--- src/rtl/dmem_arbiter_if.sv ---
// rtl/dmem_arbiter_if.sv - CPU, debug and data_mem signal bundle for dmem_arbiter
interface dmem_arbiter_if #(
  parameter int ADDR_W = 32,
  parameter int DATA_W = 64
);
  logic              cpu_req;
  logic              cpu_we;
  logic [ADDR_W-1:0] cpu_addr;
  logic [DATA_W-1:0] cpu_wdata;
  logic              cpu_gnt;
  logic [DATA_W-1:0] cpu_rdata;
  logic              cpu_stall;
  logic              dbg_req;
  logic              dbg_we;
  logic              dbg_lock;
  logic [ADDR_W-1:0] dbg_addr;
  logic [DATA_W-1:0] dbg_wdata;
  logic              dbg_gnt;
  logic [DATA_W-1:0] dbg_rdata;
  logic [ADDR_W-1:0] mem_addr;
  logic [DATA_W-1:0] mem_wr_data;
  logic              mem_wr_enable;
  logic [DATA_W-1:0] mem_rd_data;
  logic [1:0]        owner;

  modport slave (
    input  cpu_req, cpu_we, cpu_addr, cpu_wdata,
    output cpu_gnt, cpu_rdata, cpu_stall,
    input  dbg_req, dbg_we, dbg_lock, dbg_addr, dbg_wdata,
    output dbg_gnt, dbg_rdata,
    output mem_addr, mem_wr_data, mem_wr_enable,
    input  mem_rd_data,
    output owner
  );

  modport master (
    output cpu_req, cpu_we, cpu_addr, cpu_wdata,
    input  cpu_gnt, cpu_rdata, cpu_stall,
    output dbg_req, dbg_we, dbg_lock, dbg_addr, dbg_wdata,
    input  dbg_gnt, dbg_rdata,
    input  mem_addr, mem_wr_data, mem_wr_enable,
    output mem_rd_data,
    input  owner
  );
endinterface

--- src/rtl/dmem_arbiter.sv ---
// rtl/dmem_arbiter.sv - data_mem port arbiter: CPU priority, debug anti-starvation and bounded lock bursts
module dmem_arbiter #(
  parameter int STARVE_LIMIT = 4,
  parameter int LOCK_MAX     = 16
) (
  input logic          clk,
  input logic          rst,
  dmem_arbiter_if.slave bus
);
  localparam int SW = $clog2(STARVE_LIMIT + 1);
  localparam int LW = $clog2(LOCK_MAX + 1);
  localparam logic [SW-1:0] STARVE_TOP = SW'(STARVE_LIMIT);
  localparam logic [LW-1:0] LOCK_TOP   = LW'(LOCK_MAX);

  typedef enum logic [1:0] {NORMAL, LOCK, CPU_SLOT} state_t;

  state_t        state;
  logic [SW-1:0] starve_cnt;
  logic [LW-1:0] lock_cnt;
  logic          cpu_win;
  logic          dbg_win;
  logic          held;

  // Grants are combinational so the granted access completes in the request cycle.
  always_comb begin
    cpu_win = 1'b0;
    dbg_win = 1'b0;
    held    = 1'b0;
    if (rst) begin
      case (state)
        NORMAL: begin
          if (bus.dbg_req && (!bus.cpu_req || starve_cnt == STARVE_TOP))
            dbg_win = 1'b1;
          else if (bus.cpu_req)
            cpu_win = 1'b1;
        end
        LOCK: begin
          held    = 1'b1;
          dbg_win = bus.dbg_req;
        end
        CPU_SLOT: cpu_win = bus.cpu_req;
        default: ;
      endcase
    end
  end

  assign bus.cpu_gnt       = cpu_win;
  assign bus.dbg_gnt       = dbg_win;
  assign bus.cpu_stall     = rst & bus.cpu_req & ~cpu_win;
  assign bus.owner         = cpu_win ? 2'b01 : ((dbg_win || held) ? 2'b10 : 2'b00);
  assign bus.mem_addr      = cpu_win ? bus.cpu_addr  : (dbg_win ? bus.dbg_addr  : '0);
  assign bus.mem_wr_data   = cpu_win ? bus.cpu_wdata : (dbg_win ? bus.dbg_wdata : '0);
  assign bus.mem_wr_enable = (cpu_win & bus.cpu_we) | (dbg_win & bus.dbg_we);
  assign bus.cpu_rdata     = (cpu_win && !bus.cpu_we) ? bus.mem_rd_data : '0;
  assign bus.dbg_rdata     = (dbg_win && !bus.dbg_we) ? bus.mem_rd_data : '0;

  always_ff @(posedge clk) begin
    if (!rst) begin
      state      <= NORMAL;
      starve_cnt <= '0;
      lock_cnt   <= '0;
    end else begin
      if (bus.dbg_req && !dbg_win)
        starve_cnt <= (starve_cnt == STARVE_TOP) ? starve_cnt : starve_cnt + 1'b1;
      else
        starve_cnt <= '0;

      case (state)
        NORMAL: begin
          if (dbg_win && bus.dbg_lock) begin
            state    <= LOCK;
            lock_cnt <= LW'(1);
          end
        end
        LOCK: begin
          // Burst length bound wins over a still-asserted lock.
          if (lock_cnt == LOCK_TOP) begin
            state <= CPU_SLOT;
          end else if (!bus.dbg_lock) begin
            state    <= NORMAL;
            lock_cnt <= '0;
          end else begin
            lock_cnt <= lock_cnt + 1'b1;
          end
        end
        CPU_SLOT: begin
          state    <= NORMAL;
          lock_cnt <= '0;
        end
        default: begin
          state    <= NORMAL;
          lock_cnt <= '0;
        end
      endcase
    end
  end
endmodule

--- src/flat_wrapper.sv ---
// flat-port wrapper written by rule: the top's interface ports become plain ports
module dmem_arbiter_flat 
#(
  parameter int STARVE_LIMIT = 4,
  parameter int LOCK_MAX     = 16
)
  (clk, rst, bus_cpu_req, bus_cpu_we, bus_cpu_addr, bus_cpu_wdata, bus_cpu_gnt, bus_cpu_rdata, bus_cpu_stall, bus_dbg_req, bus_dbg_we, bus_dbg_lock, bus_dbg_addr, bus_dbg_wdata, bus_dbg_gnt, bus_dbg_rdata, bus_mem_addr, bus_mem_wr_data, bus_mem_wr_enable, bus_mem_rd_data, bus_owner);
  dmem_arbiter_if #(.ADDR_W(32), .DATA_W(64)) bus_i ();
  input logic clk;
  input logic rst;
  input wire logic [$bits(bus_i.cpu_req)-1:0] bus_cpu_req;
  input wire logic [$bits(bus_i.cpu_we)-1:0] bus_cpu_we;
  input wire logic [$bits(bus_i.cpu_addr)-1:0] bus_cpu_addr;
  input wire logic [$bits(bus_i.cpu_wdata)-1:0] bus_cpu_wdata;
  output wire logic [$bits(bus_i.cpu_gnt)-1:0] bus_cpu_gnt;
  output wire logic [$bits(bus_i.cpu_rdata)-1:0] bus_cpu_rdata;
  output wire logic [$bits(bus_i.cpu_stall)-1:0] bus_cpu_stall;
  input wire logic [$bits(bus_i.dbg_req)-1:0] bus_dbg_req;
  input wire logic [$bits(bus_i.dbg_we)-1:0] bus_dbg_we;
  input wire logic [$bits(bus_i.dbg_lock)-1:0] bus_dbg_lock;
  input wire logic [$bits(bus_i.dbg_addr)-1:0] bus_dbg_addr;
  input wire logic [$bits(bus_i.dbg_wdata)-1:0] bus_dbg_wdata;
  output wire logic [$bits(bus_i.dbg_gnt)-1:0] bus_dbg_gnt;
  output wire logic [$bits(bus_i.dbg_rdata)-1:0] bus_dbg_rdata;
  output wire logic [$bits(bus_i.mem_addr)-1:0] bus_mem_addr;
  output wire logic [$bits(bus_i.mem_wr_data)-1:0] bus_mem_wr_data;
  output wire logic [$bits(bus_i.mem_wr_enable)-1:0] bus_mem_wr_enable;
  input wire logic [$bits(bus_i.mem_rd_data)-1:0] bus_mem_rd_data;
  output wire logic [$bits(bus_i.owner)-1:0] bus_owner;
  assign bus_i.cpu_req = bus_cpu_req;
  assign bus_i.cpu_we = bus_cpu_we;
  assign bus_i.cpu_addr = bus_cpu_addr;
  assign bus_i.cpu_wdata = bus_cpu_wdata;
  assign bus_cpu_gnt = bus_i.cpu_gnt;
  assign bus_cpu_rdata = bus_i.cpu_rdata;
  assign bus_cpu_stall = bus_i.cpu_stall;
  assign bus_i.dbg_req = bus_dbg_req;
  assign bus_i.dbg_we = bus_dbg_we;
  assign bus_i.dbg_lock = bus_dbg_lock;
  assign bus_i.dbg_addr = bus_dbg_addr;
  assign bus_i.dbg_wdata = bus_dbg_wdata;
  assign bus_dbg_gnt = bus_i.dbg_gnt;
  assign bus_dbg_rdata = bus_i.dbg_rdata;
  assign bus_mem_addr = bus_i.mem_addr;
  assign bus_mem_wr_data = bus_i.mem_wr_data;
  assign bus_mem_wr_enable = bus_i.mem_wr_enable;
  assign bus_i.mem_rd_data = bus_mem_rd_data;
  assign bus_owner = bus_i.owner;
  dmem_arbiter #(.STARVE_LIMIT(STARVE_LIMIT), .LOCK_MAX(LOCK_MAX)) u_core (.clk(clk), .rst(rst), .bus(bus_i));
endmodule
--- config.mk ---
export PLATFORM = ihp-sg13g2
export DESIGN_NAME = dmem_arbiter_flat
export DESIGN_NICKNAME = d
export VERILOG_FILES = /design/src/rtl/dmem_arbiter_if.sv /design/src/rtl/dmem_arbiter.sv /design/src/flat_wrapper.sv
export SDC_FILE = /design/constraint.sdc
export NUM_CORES = 1
export LEC_CHECK = 0
export BUFFER_PORTS_ARGS = -buffer_cell sg13g2_buf_2
export CAP_MARGIN = 10
export CORE_MARGIN = 35
export CORE_UTILIZATION = 38
export CTS_CLUSTER_SIZE = 8
export DETAILED_ROUTE_END_ITERATION = 8
export PLACE_DENSITY = 0.91
export SLEW_MARGIN = 15
export SYNTH_ARGS = -nofsm -noshare
export SYNTH_HDL_FRONTEND = slang
export SYNTH_SLANG_ARGS = --single-unit
--- constraint.sdc ---
create_clock -name clk -period 1.81 [get_ports clk]
set_input_delay 0.362 -clock clk [delete_from_list [all_inputs] [get_ports clk]]
set_output_delay 0.362 -clock clk [all_outputs]
set_load 0.05 [all_outputs]
Word-level counts from Yosys, hierarchy flattened
Index checks and enable logic that the tools add are counted.

cells by class
  reductions and logical operators = 15
  $add $sub $neg = 2
  bitwise gates (word level) = 6
  multiplexer cells = 25
  equal/unequal tests = 7

operators by type and width
  cell                                                                   number
  64-bit two-way mux                                                     4
  32-bit two-way mux                                                     2
  5-bit two-way mux                                                      3
  2-bit two-way mux                                                      5
  5-bit case mux with 2 select lines                                     1
  1-bit two-way mux                                                      7
  2-bit AND reduction                                                    3
  5-bit by 1-bit adder with 5-bit output, second input constant          1
  5-bit equality test, second input constant                             1
  1-bit logical AND                                                      5
  1-bit AND                                                              4
  1-bit zero test                                                        4
  1-bit case mux with 2 select lines                                     2
  2-bit case mux with 2 select lines                                     1
  3-bit by 1-bit adder with 3-bit output, second input constant          1
  3-bit equality test, second input constant                             1
  3-bit by 2-bit != test with 1-bit output, second input constant        1
  2-bit by 1-bit equality test with 1-bit output, second input constant  1
  2-bit equality test, second input constant                             1
  2-bit zero test                                                        1
  1-bit logical OR                                                       2
  2-bit by 1-bit != test with 1-bit output, second input constant        1
  2-bit != test, second input constant                                   1
  1-bit NOT                                                              1
  1-bit OR                                                               1

storage, ports and cells
  logic and storage cells = 58
  register bits after elaboration = 10
  input bits = 263
  output and inout port bits = 230

Longest topological paths before layout
Gate-level depths: netlist of run 1.

  depth after elaboration = 9
  mapped depth = 8
  depth with buffers taken out = 4

Worst setup path after synthesis of run 1
OpenSTA, ideal clock, no wires.

  kind = in2out
  start = in bus_cpu_req
  end = out bus_owner[0]
  cell stages on the path = 8
  path slack = 0.138 ns
  arrival = 1.310 ns
  data required time = 1.448 ns
  path buffers = 4
  path through = nor2b_2 > nand2_1 > or2_1 > buf_8 > buf_16 > buf_16 > inv_1 > buf_1

on the way
  cells in the longest elaborated chain, start to end = 7
  elaborated cells between the ends (all ways) = 8
  classes of those cells = mux (5); reduce/logical (3)

ends and longest elaborated chain
  item                                    RTL line            text
  start: declaration                      flat_wrapper.sv:11  input wire logic [$bits(bus_i.cpu_req)-1:0] bus_cpu_req;
  1-bit zero test                         dmem_arbiter.sv:32  if (bus.dbg_req && (!bus.cpu_req || starve_cnt == STARVE_TOP))
  1-bit logical OR                        dmem_arbiter.sv:32
  1-bit logical AND                       dmem_arbiter.sv:32
  1-bit two-way mux                       dmem_arbiter.sv:32
  1-bit case mux with 2 select lines (*)  dmem_arbiter.sv:30  case (state)
  1-bit two-way mux (*)                   dmem_arbiter.sv:29  if (rst) begin
  net bus_cpu_gnt                         flat_wrapper.sv:15  output wire logic [$bits(bus_i.cpu_gnt)-1:0] bus_cpu_gnt;
  2-bit two-way mux (*)                   dmem_arbiter.sv:50  assign bus.owner = cpu_win ? 2'b01 : ((dbg_win || held) ? 2'b10 : 2'b00);
  end: declaration                        flat_wrapper.sv:29  output wire logic [$bits(bus_i.owner)-1:0] bus_owner;

The timed path passes the listed nets; every way through them passes the cells marked *.

Worst setup path after layout of run 1
  start = in bus_cpu_req
  end = out bus_cpu_rdata[51]

on the way
  cells in the longest elaborated chain, start to end = 8
  elaborated cells between the ends (all ways) = 9
  classes of those cells = mux (5); reduce/logical (4)

ends and longest elaborated chain
  item                                    RTL line            text
  1-bit zero test                         dmem_arbiter.sv:32
  1-bit logical OR                        dmem_arbiter.sv:32
  1-bit logical AND                       dmem_arbiter.sv:32
  1-bit two-way mux                       dmem_arbiter.sv:32
  1-bit case mux with 2 select lines (*)  dmem_arbiter.sv:30
  1-bit two-way mux (*)                   dmem_arbiter.sv:29
  1-bit logical AND (*)                   dmem_arbiter.sv:54  assign bus.cpu_rdata = (cpu_win && !bus.cpu_we) ? bus.mem_rd_data : '0;
  64-bit two-way mux (*)                  dmem_arbiter.sv:54
  end: declaration                        flat_wrapper.sv:16  output wire logic [$bits(bus_i.cpu_rdata)-1:0] bus_cpu_rdata;

Every way passes the cells marked *; elsewhere a longest branch is shown, timed or not.

==> results of run 1 <==
## worst max-delay path by stage
stage / startpoint / to / slack [ps]
global placement: bus_dbg_req / bus_mem_addr[6] / 50
global route: rst / bus_dbg_rdata[34] / -30
floorplan: bus_cpu_req / bus_owner[0] / 140
CTS: u_core.starve_cnt[1] / bus_mem_wr_data[38] / 5
finish: bus_cpu_req / bus_cpu_rdata[51] / 20
detailed placement: rst / bus_dbg_rdata[6] / 6
## registers in the layout (all words and copies together), names as in the netlist
signal,cells
u_core.lock_cnt,5
u_core.starve_cnt,3
u_core.state,2
## where the power goes
part	internal [uW]	switching [uW]	total (uW)
sequential	303	3.15	306
clock	60.8	48.9	110
combinational	369	657	1030
total	732	709	1440
## placed cells by master (no fill, tap or decap), drive strengths merged
master	Yosys	layout
a21oi	3	3
a22oi	1	1
and2	130	130
and3	2	2
and4	2	2
buf	55	586
dfrbpq	10	10
inv	102	102
nand2	4	4
nand2b	4	4
nand3	98	98
nand3b	1	1
nand4	2	2
nor2	7	7
nor2b	4	4
nor3	7	7
nor4	4	4
o21ai	111	111
or2	4	4
or4	1	1
tiehi	1	10
xnor2	1	1
xor2	1	1
## cell families after synthesis
family	after synthesis	synth area share [%]
DFF	10	8.555
xor gates and xnor gates	2	0.5070
buffers and inverters	157	28.58
other	1	0.1267
AOI/OAI and AO/OA	115	18.35
and+or+nand+nor	270	43.88
## worst max-delay path, cell delays in order
cell	delay [ps]
sg13g2_buf_2	70
sg13g2_nor2b_2	110
sg13g2_nand2_1	80
sg13g2_nor3_1	100
sg13g2_buf_2	130
sg13g2_buf_2	130
sg13g2_buf_1	140
sg13g2_and2_1	130
sg13g2_buf_2	170
## area by class of cell
cell class | count | share of cell area, %
timing repair buffer | 583 | 53.76
sequential | 10 | 4.759
multi-input combinational | 387 | 34.96
tie | 10 | 0.7051
clock buffer | 3 | 0.4231
inverter | 102 | 5.394
## metrics by stage
stage	hold slack (ps)	setup TNS, ps	total power [uW]	util [%]	instance area [um2]
floorplan	302.0	0	900.6	-	5792
global placement	323.5	0	1277	69.02	9899
detailed placement	351.1	0	1290	69.02	9899
CTS	367.2	0	1404	69.48	9965
global route	385.3	-428.3	1501	71.76	10290
finish	366.5	0	1442	71.76	10290
## layer usage
layer,wire length (um),global-route usage (%)
Metal2,18060,28.39
Metal3,22560,25.69
Metal4,2370,0.8635
Metal5,141,0
## timing repair
item | in CTS | in global routing
endpoints found under the setup margin | 4 | 139
setup buffers | 2 | 4
resized for setup | 2 | 66
pin swaps | 1 | 4
==> summary.txt, run 1 <==
Logic synthesis
  – Most frequently used cell type in the post-synthesis netlist: sg13g2_and2_1
  – Number of synthesized register bits: 10
  – Top cells by count, synth: 130 x sg13g2_and2_1, 111 x sg13g2_o21ai_1, 102 x sg13g2_inv_1
  – Synth top area share: 20.60%
  – Mapped Area: 5726 um2
  – Most area-hungry cell type in the Yosys netlist: sg13g2_and2_1
  – Mean instance size in the synthesized netlist: 10.32 um2
  – Ranking of synthesized cells by area: sg13g2_and2_1 21%, sg13g2_o21ai_1 18%, sg13g2_nand3_1 16%
  – Yosys warnings: 1
  – Share of synthesized area occupied by flip-flops and latches: 8.555%
  – Synth Instances: 555
  – Yosys cell types: 33
  – Top FF cell, synth: sg13g2_dfrbpq_1

Pwr
  – Static Leak: 0.3458 uW
  – PD cells: 140.1 nW/um2
  – Max rail drop VDD: 3.347 mV

Timing
  – Post-Route Skew: 0.2921 ps
  – Final-report hold violation count: 0
  – Upper clock frequency limit: 557.2 MHz
  – Final setup margin: 15.27 ps
  – Slew Limit Headroom: 90.52%
  – Max-slew violation count: 0
  – Worst Tran Pin Value: 237.8 ps
  – Max-fanout violation count: 0
  – Final setup violation count: 0
  – Share of the clock period used by the worst path: 99.16%
  – Min Tclk post-route: 1795 ps

Die
  – Well tap count: 0
  – Number of placement rows: 31
  – # IOs: 493
  – Die area: 37,150 um2
  – Starting density of the core: 39.92%
  – Vertical extent of the die: 192.8 um
  – Die Width: 192.8 um
  – Area of the core: 14,340 um2

Critical path
  – Type of destination of the critical path: output pin
  – Worst reg2reg startpoint: u_core.starve_cnt[1]
  – Slack of the worst reg-to-reg path: 550 ps
  – Worst EP required: 1450 ps
  – Critical path class: in2out
  – End of the worst register-to-register path: u_core.lock_cnt[3]
  – Arrival time worst endpoint: 1430 ps
  – Critical Path Fanout Max: 8
  – Reg2reg path depth: 7
  – CP Launch Type: input port

GRT
  – Via count of the first global-routing pass: 5,271
  – Maximum number of pins on one net before global-route repair: 9
  – Grt ovf: 0
  – Overall track demand over capacity in global routing: 13.67%
  – Global-route wire length before repair: 51.97 mm
  – Number of antenna violations at the first check in global routing: 0

CTS
  – Bufs on Longest Clock Path: 2
  – Count of hold-fix buffers inserted at cts: 0
  – Total clock buffers created by CTS: 3
  – Clock tree from TritonCTS: done
  – CTS root buffer: sg13g2_buf_4
  – Clock sinks: 10
  – Number of H-tree branching levels: 1
  – Post-CTS clock slew at the launch and capture registers of the worst setup and hold paths: 40 ps
  – Clk Latency, worst-skew pair: 170 ps

Placed design
  – Weighted congestion reported at the end of routability-driven placement: 0.7717
  – Placement Setup Slack: 6.032 ps
  – Detailed placer's ending HPWL: 38.48 mm
  – Placed insts: 1,086
  – Buffers added on ports: 492

Cells and area
  – Fin nets: 1,360
  – Area Growth Syn to Fin: 79.75%
  – Number of antenna repair diodes: 0
  – Area used by multi-input combinational logic: 3598 um2
  – Ratio of cells with drive above 1 in the final layout: 50.23%
  – Area taken by flip-flops and latches: 489.9 um2
  – Filler cell count in the final layout: 732
  – Non-Filler Instances: 1,095

Min path
  – Start point of the worst min-delay path: u_core.lock_cnt[4]
  – Class of the worst hold path: reg2reg
  – Number of instances on the worst hold path: 2
  – Hold worst-path end: u_core.lock_cnt[4]

Route
  – Initial DRT Pass Iterations: 5
  – Total number of vias: 5,937
  – Mean number of vias per cell: 5.422
  – Initial DRC Count: 625
  – DR DRC count: 0
  – Post-detailed-route wirelength per cell: 39.39 um
  – Total wire length: 43.13 mm
  – Detail Route Antenna Nets: 0

Outcome
  – Outcome: complete, no violations

Job
  – Max-cap violation count: 0
Note: power is estimated with default switching activity, not from simulation.
==> run 2, diff against run 1 <==
ABC_AREA = 1   (was default)
CORE_UTILIZATION = 37   (was 38)
PLACE_DENSITY = 0.9   (was 0.91)
==> run 2 against run 1 <==
Fmax rose by 1.4%. Synthesized cell count rose by 8.1%. First-iteration DRC count fell by 23%. Largest cell class unchanged.
==> summary.txt, run 2 <==
Pwr
  – PD cells: 137.5 nW/um2
  – Design Power: 1398 uW
  – Max rail drop VDD: 2.808 mV
  – Static Leak: 0.3496 uW

Die
  – Die Width: 191.7 um
  – Die area: 36,750 um2
  – Vertical extent of the die: 191.7 um
  – Number of placement rows: 31
  – Area of the core: 14,230 um2
  – # IOs: 493
  – Starting density of the core: 38.51%
  – Well tap count: 0

Timing
  – RSZ-0062 raised after global routing: true
  – Share of the clock period used by the worst path: 97.79%
  – Worst Tran Pin Value: 182.8 ps
  – Final setup violation count: 0
  – Upper clock frequency limit: 565.0 MHz
  – Final setup margin: 40.00 ps
  – Max-slew violation count: 0
  – Fin Hold WS: 305.4 ps
  – Slew Limit Headroom: 92.71%
  – Post-Route Skew: 0.4977 ps
  – Min Tclk post-route: 1770 ps
  – Final-report hold violation count: 0
  – Max-fanout violation count: 0

Route
  – Initial DRC Count: 480
  – DR DRC count: 0
  – Mean number of vias per cell: 5.065
  – Total wire length: 39.85 mm
  – Initial DRT Pass Iterations: 4
  – Total number of vias: 5,723
  – Detail Route Antenna Nets: 0
  – Post-detailed-route wirelength per cell: 35.27 um

CTS
  – CTS root buffer: sg13g2_buf_4
  – Bufs on Longest Clock Path: 2
  – Number of H-tree branching levels: 1
  – Clock sinks: 10
  – Clock tree from TritonCTS: done
  – Clk Latency, worst-skew pair: 160 ps
  – Total clock buffers created by CTS: 3
  – Post-CTS clock slew at the launch and capture registers of the worst setup and hold paths: 40 ps

Logic synthesis
  – Yosys cell types: 25
  – Mapped Area: 5479 um2
  – Top cells by count, synth: 170 x sg13g2_inv_1, 109 x sg13g2_nand2_1, 98 x sg13g2_o21ai_1
  – Ranking of synthesized cells by area: sg13g2_inv_1 17%, sg13g2_o21ai_1 16%, sg13g2_nand2_1 14%
  – Mean instance size in the synthesized netlist: 9.132 um2
  – Number of synthesized register bits: 10
  – Most frequently used cell type in the post-synthesis netlist: sg13g2_inv_1
  – Yosys warnings: 1
  – Top FF cell, synth: sg13g2_dfrbpq_1
  – Share of synthesized area occupied by flip-flops and latches: 8.940%
  – Synth Instances: 600
  – Synth top area share: 16.89%
  – Most area-hungry cell type in the Yosys netlist: sg13g2_inv_1

Critical path
  – Slack of the worst reg-to-reg path: 850 ps
  – End of the worst register-to-register path: u_core.lock_cnt[4]
  – Launch point of the worst path: rst
  – Critical path capture point: bus_dbg_rdata[34]
  – Critical path class: in2out
  – CP Launch Type: input port
  – Arrival time worst endpoint: 1410 ps
  – Worst EP required: 1450 ps
  – Type of destination of the critical path: output pin
  – Worst reg2reg startpoint: u_core.state[0]
  – Reg2reg path depth: 8
  – Critical Path Fanout Max: 8

Placed design
  – Placed insts: 1,124
  – Detailed placer's ending HPWL: 36.27 mm
  – Buffers added on ports: 492
  – Weighted congestion reported at the end of routability-driven placement: 0.6916
  – Placement Setup Slack: -46.44 ps

Cells and area
  – Top register by number of flip-flops: u_core.lock_cnt
  – Area Growth Syn to Fin: 85.60%
  – Non-Filler Instances: 1,130
  – Filler cell count in the final layout: 719
  – Fin nets: 1,395
  – Area used by multi-input combinational logic: 3250 um2
  – Top flop regs: u_core.lock_cnt x5, u_core.starve_cnt x3, u_core.state x2
  – Area taken by flip-flops and latches: 489.9 um2
  – Number of antenna repair diodes: 0
  – Commonest non-fill, non-tap cell in the layout: sg13g2_buf_2
  – Max FFs per register: 5
  – Ratio of cells with drive above 1 in the final layout: 53.27%
  – Most frequent cells in the layout: 468 x sg13g2_buf_2, 170 x sg13g2_inv_1, 109 x sg13g2_nand2_1, 98 x sg13g2_o21ai_1, 78 x sg13g2_nor2_1

GRT
  – Overall track demand over capacity in global routing: 13.08%
  – Grt ovf: 0
  – Global-route wire length before repair: 49.59 mm
  – Via count of the first global-routing pass: 5,050
  – Maximum number of pins on one net before global-route repair: 9
  – Number of antenna violations at the first check in global routing: 0

Outcome
  – Outcome: complete, no violations

Min path
  – Class of the worst hold path: reg2reg

Job
  – Max-cap violation count: 0
run 2: cell types whose count changed after synthesis, moves of 13 or more:
| cell | previous run | this run |
|---|---|---|
| sg13g2_nor2_1 | 7 | 78 |
| sg13g2_and2_1 | 130 | 0 |
| sg13g2_nand2_1 | 3 | 109 |
| sg13g2_o21ai_1 | 111 | 98 |
| sg13g2_nand3_1 | 98 | 8 |
| sg13g2_nor2_2 | 0 | 61 |
| sg13g2_inv_1 | 102 | 170 |
run 2: critical path, cell delays in order:
cell and delay (ps):
sg13g2_buf_2 110, sg13g2_inv_8 50, sg13g2_nor3_2 100, sg13g2_nand2_2 90, sg13g2_buf_4 100, sg13g2_inv_8 30
sg13g2_nand2_2 100, sg13g2_buf_4 130, sg13g2_buf_4 110, sg13g2_nor2_2 70, sg13g2_buf_4 140
run 2: cell type report:
cell class,count,share of cell area (%)
Tie cell,10,0.7136
Sequential cell,10,4.817
Clock buffer,3,0.4282
Inverter,172,9.456
Multi-Input combinational cell,379,31.95
Timing Repair Buffer,556,52.63
run 2: worst min path at each step:
| stage | startpoint | end | slack [ps] | depth (start not counted) |
|---|---|---|---|---|
| after floorplan | u_core.starve_cnt[0] | u_core.starve_cnt[0] | 260 | 1 |
| after global placement | u_core.starve_cnt[0] | u_core.starve_cnt[0] | 280 | 1 |
| after detailed placement | u_core.starve_cnt[0] | u_core.starve_cnt[0] | 300 | 1 |
| after CTS | u_core.starve_cnt[0] | u_core.starve_cnt[0] | 310 | 1 |
| after global routing | u_core.starve_cnt[0] | u_core.starve_cnt[0] | 330 | 1 |
| final | u_core.starve_cnt[0] | u_core.starve_cnt[0] | 310 | 1 |
run 2: logic make-up (layout without fill, tap and decap cells):
logic type             count (synthesis)  after routing  synth area share [%]
AND/OR/NAND/NOR                      271            271                 41.09
buffers and inverters                210            731                 31.62
AO/OA/AOI/OAI                        107            107                 17.95
flip-flops                            10             10                 8.940
other                                  1             10                0.1325
XOR/XNOR                               1              1                0.2649
run 2: per-stage QoR:
step | instance area (um2) | setup TNS (ps) | utilization, %
floorplan | 5545 | 0 | -
detailed placement | 9827 | -186.1 | 69.06
CTS | 9890 | 0 | 69.50
global placement | 9820 | 0 | 69.00
global route | 10170 | -712.4 | 71.47
finish | 10170 | 0 | 71.47
run 2: timing repair:
action / CTS / global route
endpoints found under the setup margin: 6 / 73
setup buffers: 1 / 2
pin swaps: 0 / 2
hold buffers: 0 / 0
cloned: 0 / 0
gates resized for setup: 2 / 50
run 2: layer usage:
metal | routed length (um) | up-vias | part of all wire [%] | GRT usage (%)
Metal1 | - | 2788 | - | -
Metal2 | 20030 | 2664 | 50 | 31.25
Metal3 | 17510 | 259 | 44 | 21.01
Metal4 | 2094 | 12 | 5.3 | 0.9162
Metal5 | 217 | - | 0.54 | 0.2667
run 2: where the power goes:
part           internal (uW)  switching [uW]
logic                    348             640
registers                303            2.36
clock network           60.7            44.0
==> run 3, diff against run 2 <==
CORE_ASPECT_RATIO = 1.1   (was default)
==> run 3 against run 2 <==
Non-clock buffer count up 4. Clock skew up 2.9 ps. Sequential cell count unchanged. Sequential share of layout area up 0.11 points. Worst setup slack better by 9.8 ps. Clock power up 6%. Final area down 2.2%. First-iteration DRC count up 2.7%. Fmax up 0.55%. Highest routed layer unchanged. Hold slack worse by 16 ps.
==> summary.txt, run 3 (synthesis gave the netlist of run 2 again) <==
Outcome
  – Outcome: complete, no violations

CTS
  – Number of H-tree branching levels: 1
  – Clock tree from TritonCTS: done
  – Bufs on Longest Clock Path: 2
  – Total clock buffers created by CTS: 3
  – Post-CTS clock slew at the launch and capture registers of the worst setup and hold paths: 40 ps
  – Clock sinks: 10
  – Clk Latency, worst-skew pair: 170 ps
  – CTS root buffer: sg13g2_buf_4

Route
  – Length of routed Metal3 wiring: 16.56 mm
  – Total wire length: 38.65 mm
  – Initial DRT Pass Iterations: 5
  – Post-detailed-route wirelength per cell: 34.08 um
  – Metal2 Wirelength: 19.59 mm
  – Metal4 wirelength from detailed routing: 2.386 mm
  – Detail Route Antenna Nets: 0
  – DR DRC count: 0
  – Total number of vias: 5,652
  – Mean number of vias per cell: 4.984
  – Initial DRC Count: 493

Critical path
  – Worst EP required: 1450 ps
  – Critical Path Fanout Max: 8
  – CP Launch Type: input port
  – Critical path capture point: bus_cpu_rdata[3]
  – Worst path max stage delay: 180 ps
  – Launch point of the worst path: rst
  – Series of cell instances along the critical path: buf_2 > nand3_1 > a21oi_2 > buf_8 > nand2b_2 > buf_4 > buf_1 > nor2_1 > buf_2
  – Type of destination of the critical path: output pin
  – Crit path top cell by count: sg13g2_buf_2
  – Slack of the worst reg-to-reg path: 790 ps
  – End of the worst register-to-register path: u_core.starve_cnt[1]
  – Worst reg2reg startpoint: u_core.starve_cnt[0]
  – Critical path class: in2out
  – Reg2reg path depth: 8
  – Arrival time worst endpoint: 1400 ps
  – Max stage delay cell, worst path: sg13g2_buf_2

Timing
  – Post-Route Skew: 3.380 ps
  – Final-report hold violation count: 0
  – Worst Tran Pin Value: 186.2 ps
  – Min Tclk post-route: 1760 ps
  – Slew Limit Headroom: 92.57%
  – Max-slew violation count: 0
  – Share of the clock period used by the worst path: 97.25%
  – Upper clock frequency limit: 568.1 MHz
  – Final setup margin: 49.75 ps
  – Max-fanout violation count: 0
  – Final setup violation count: 0

GRT
  – Maximum number of pins on one net before global-route repair: 9
  – Global-route Metal2 utilization: 32.86%
  – GR peak layer: Metal2
  – Metal4 track demand over resource: 0.6758%
  – Number of antenna violations at the first check in global routing: 0
  – Overall track demand over capacity in global routing: 13.01%
  – GR Metal3 Demand/Resource: 19.67%
  – Via count of the first global-routing pass: 4,901
  – Global-route wire length before repair: 48.78 mm
  – Grt ovf: 0

Cells and area
  – Filler cell count in the final layout: 800
  – Top flop regs: u_core.lock_cnt x5, u_core.starve_cnt x3, u_core.state x2
  – Most frequent cells in the layout: 500 x sg13g2_buf_2, 170 x sg13g2_inv_1, 109 x sg13g2_nand2_1, 98 x sg13g2_o21ai_1, 78 x sg13g2_nor2_1
  – Ratio of cells with drive above 1 in the final layout: 51.94%
  – Final core occ: 68.94%
  – Fin nets: 1,399
  – Commonest non-fill, non-tap cell in the layout: sg13g2_buf_2
  – Fin area: 9948 um2
  – Top register by number of flip-flops: u_core.lock_cnt
  – Area Growth Syn to Fin: 81.56%
  – Number of antenna repair diodes: 0
  – Max FFs per register: 5

Die
  – Well tap count: 0
  – # IOs: 493
  – Number of placement rows: 33
  – Vertical extent of the die: 197.6 um
  – Starting density of the core: 37.97%
  – Die Width: 186.0 um
  – Area of the core: 14,430 um2
  – Die area: 36,770 um2

Min path
  – Class of the worst hold path: reg2reg

Pwr
  – Max rail drop VDD: 3.527 mV
  – Static Leak: 0.3596 uW
  – PD cells: 138.7 nW/um2

Job
  – Max-cap violation count: 0

Placed design
  – Detailed placer's ending HPWL: 36.17 mm
  – Buffers added on ports: 492
  – Weighted congestion reported at the end of routability-driven placement: 0.6923
  – Placement Setup Slack: 24.17 ps
  – Cell area after placement: 9832 um2
run 3: cell count changes in the layout (fill, tap and decap cells not counted):
cell | before | now
sg13g2_buf_4 | 63 | 16
sg13g2_buf_2 | 468 | 500
sg13g2_buf_1 | 26 | 43
sg13g2_buf_8 | 2 | 4
run 3: cell type report:
class,instances,area (um2),share of cell area (%)
Clock buffer,3,43.55,0.4377
Timing Repair Buffer,560,5131,51.58
Tie cell,10,72.58,0.7295
Sequential cell,10,489.9,4.924
Inverter,172,961.6,9.666
Multi-Input combinational cell,379,3250,32.66
run 3: repair_timing:
action                     in CTS  in global routing
setup endpoints to repair       0                 78
gates resized for setup         0                 10
hold buffers                    0                  0
setup buffers                   0                  3
run 3: metrics by stage:
step                hold slack [ps]  TNS (ps)  power [uW]  instances
floorplan                     261.7         0       872.7        609
global placement              281.2         0        1248       1127
detailed placement            279.4         0        1262       1128
CTS                           291.9         0        1375       1131
global route                  301.2    -3.773        1445       1134
finish                        289.0         0        1380       1134
run 3: worst min path at each step:
stage	end	startpoint	slack [ps]	cells after the start
floorplan	u_core.starve_cnt[0]	u_core.starve_cnt[0]	260	1
global placement	u_core.starve_cnt[0]	u_core.starve_cnt[0]	280	1
detailed placement	u_core.starve_cnt[0]	u_core.starve_cnt[0]	280	1
CTS	u_core.starve_cnt[0]	u_core.starve_cnt[0]	290	1
global route	u_core.starve_cnt[0]	u_core.starve_cnt[0]	300	1
finish	u_core.starve_cnt[0]	u_core.starve_cnt[0]	290	1
run 3: report_power, final:
part	switching [uW]	total (uW)	internal, uW
registers	2.31	305	303
logic	631	964	332
clock network	49.5	111	60.8
total	683	1380	696
run 3: worst max-delay path, delay by kind of cell:
family	cells	cell delay [ps]
AO/OA/AOI/OAI	1	100
buffers and inverters	5	620
AND/OR/NAND/NOR	3	310
run 3: metal layers:
| metal | up-vias | part of all wire (%) |
|---|---|---|
| Metal1 | 2790 | - |
| Metal2 | 2606 | 51 |
| Metal4 | 6 | 6.2 |
| Metal5 | - | 0.29 |
| Metal3 | 250 | 43 |
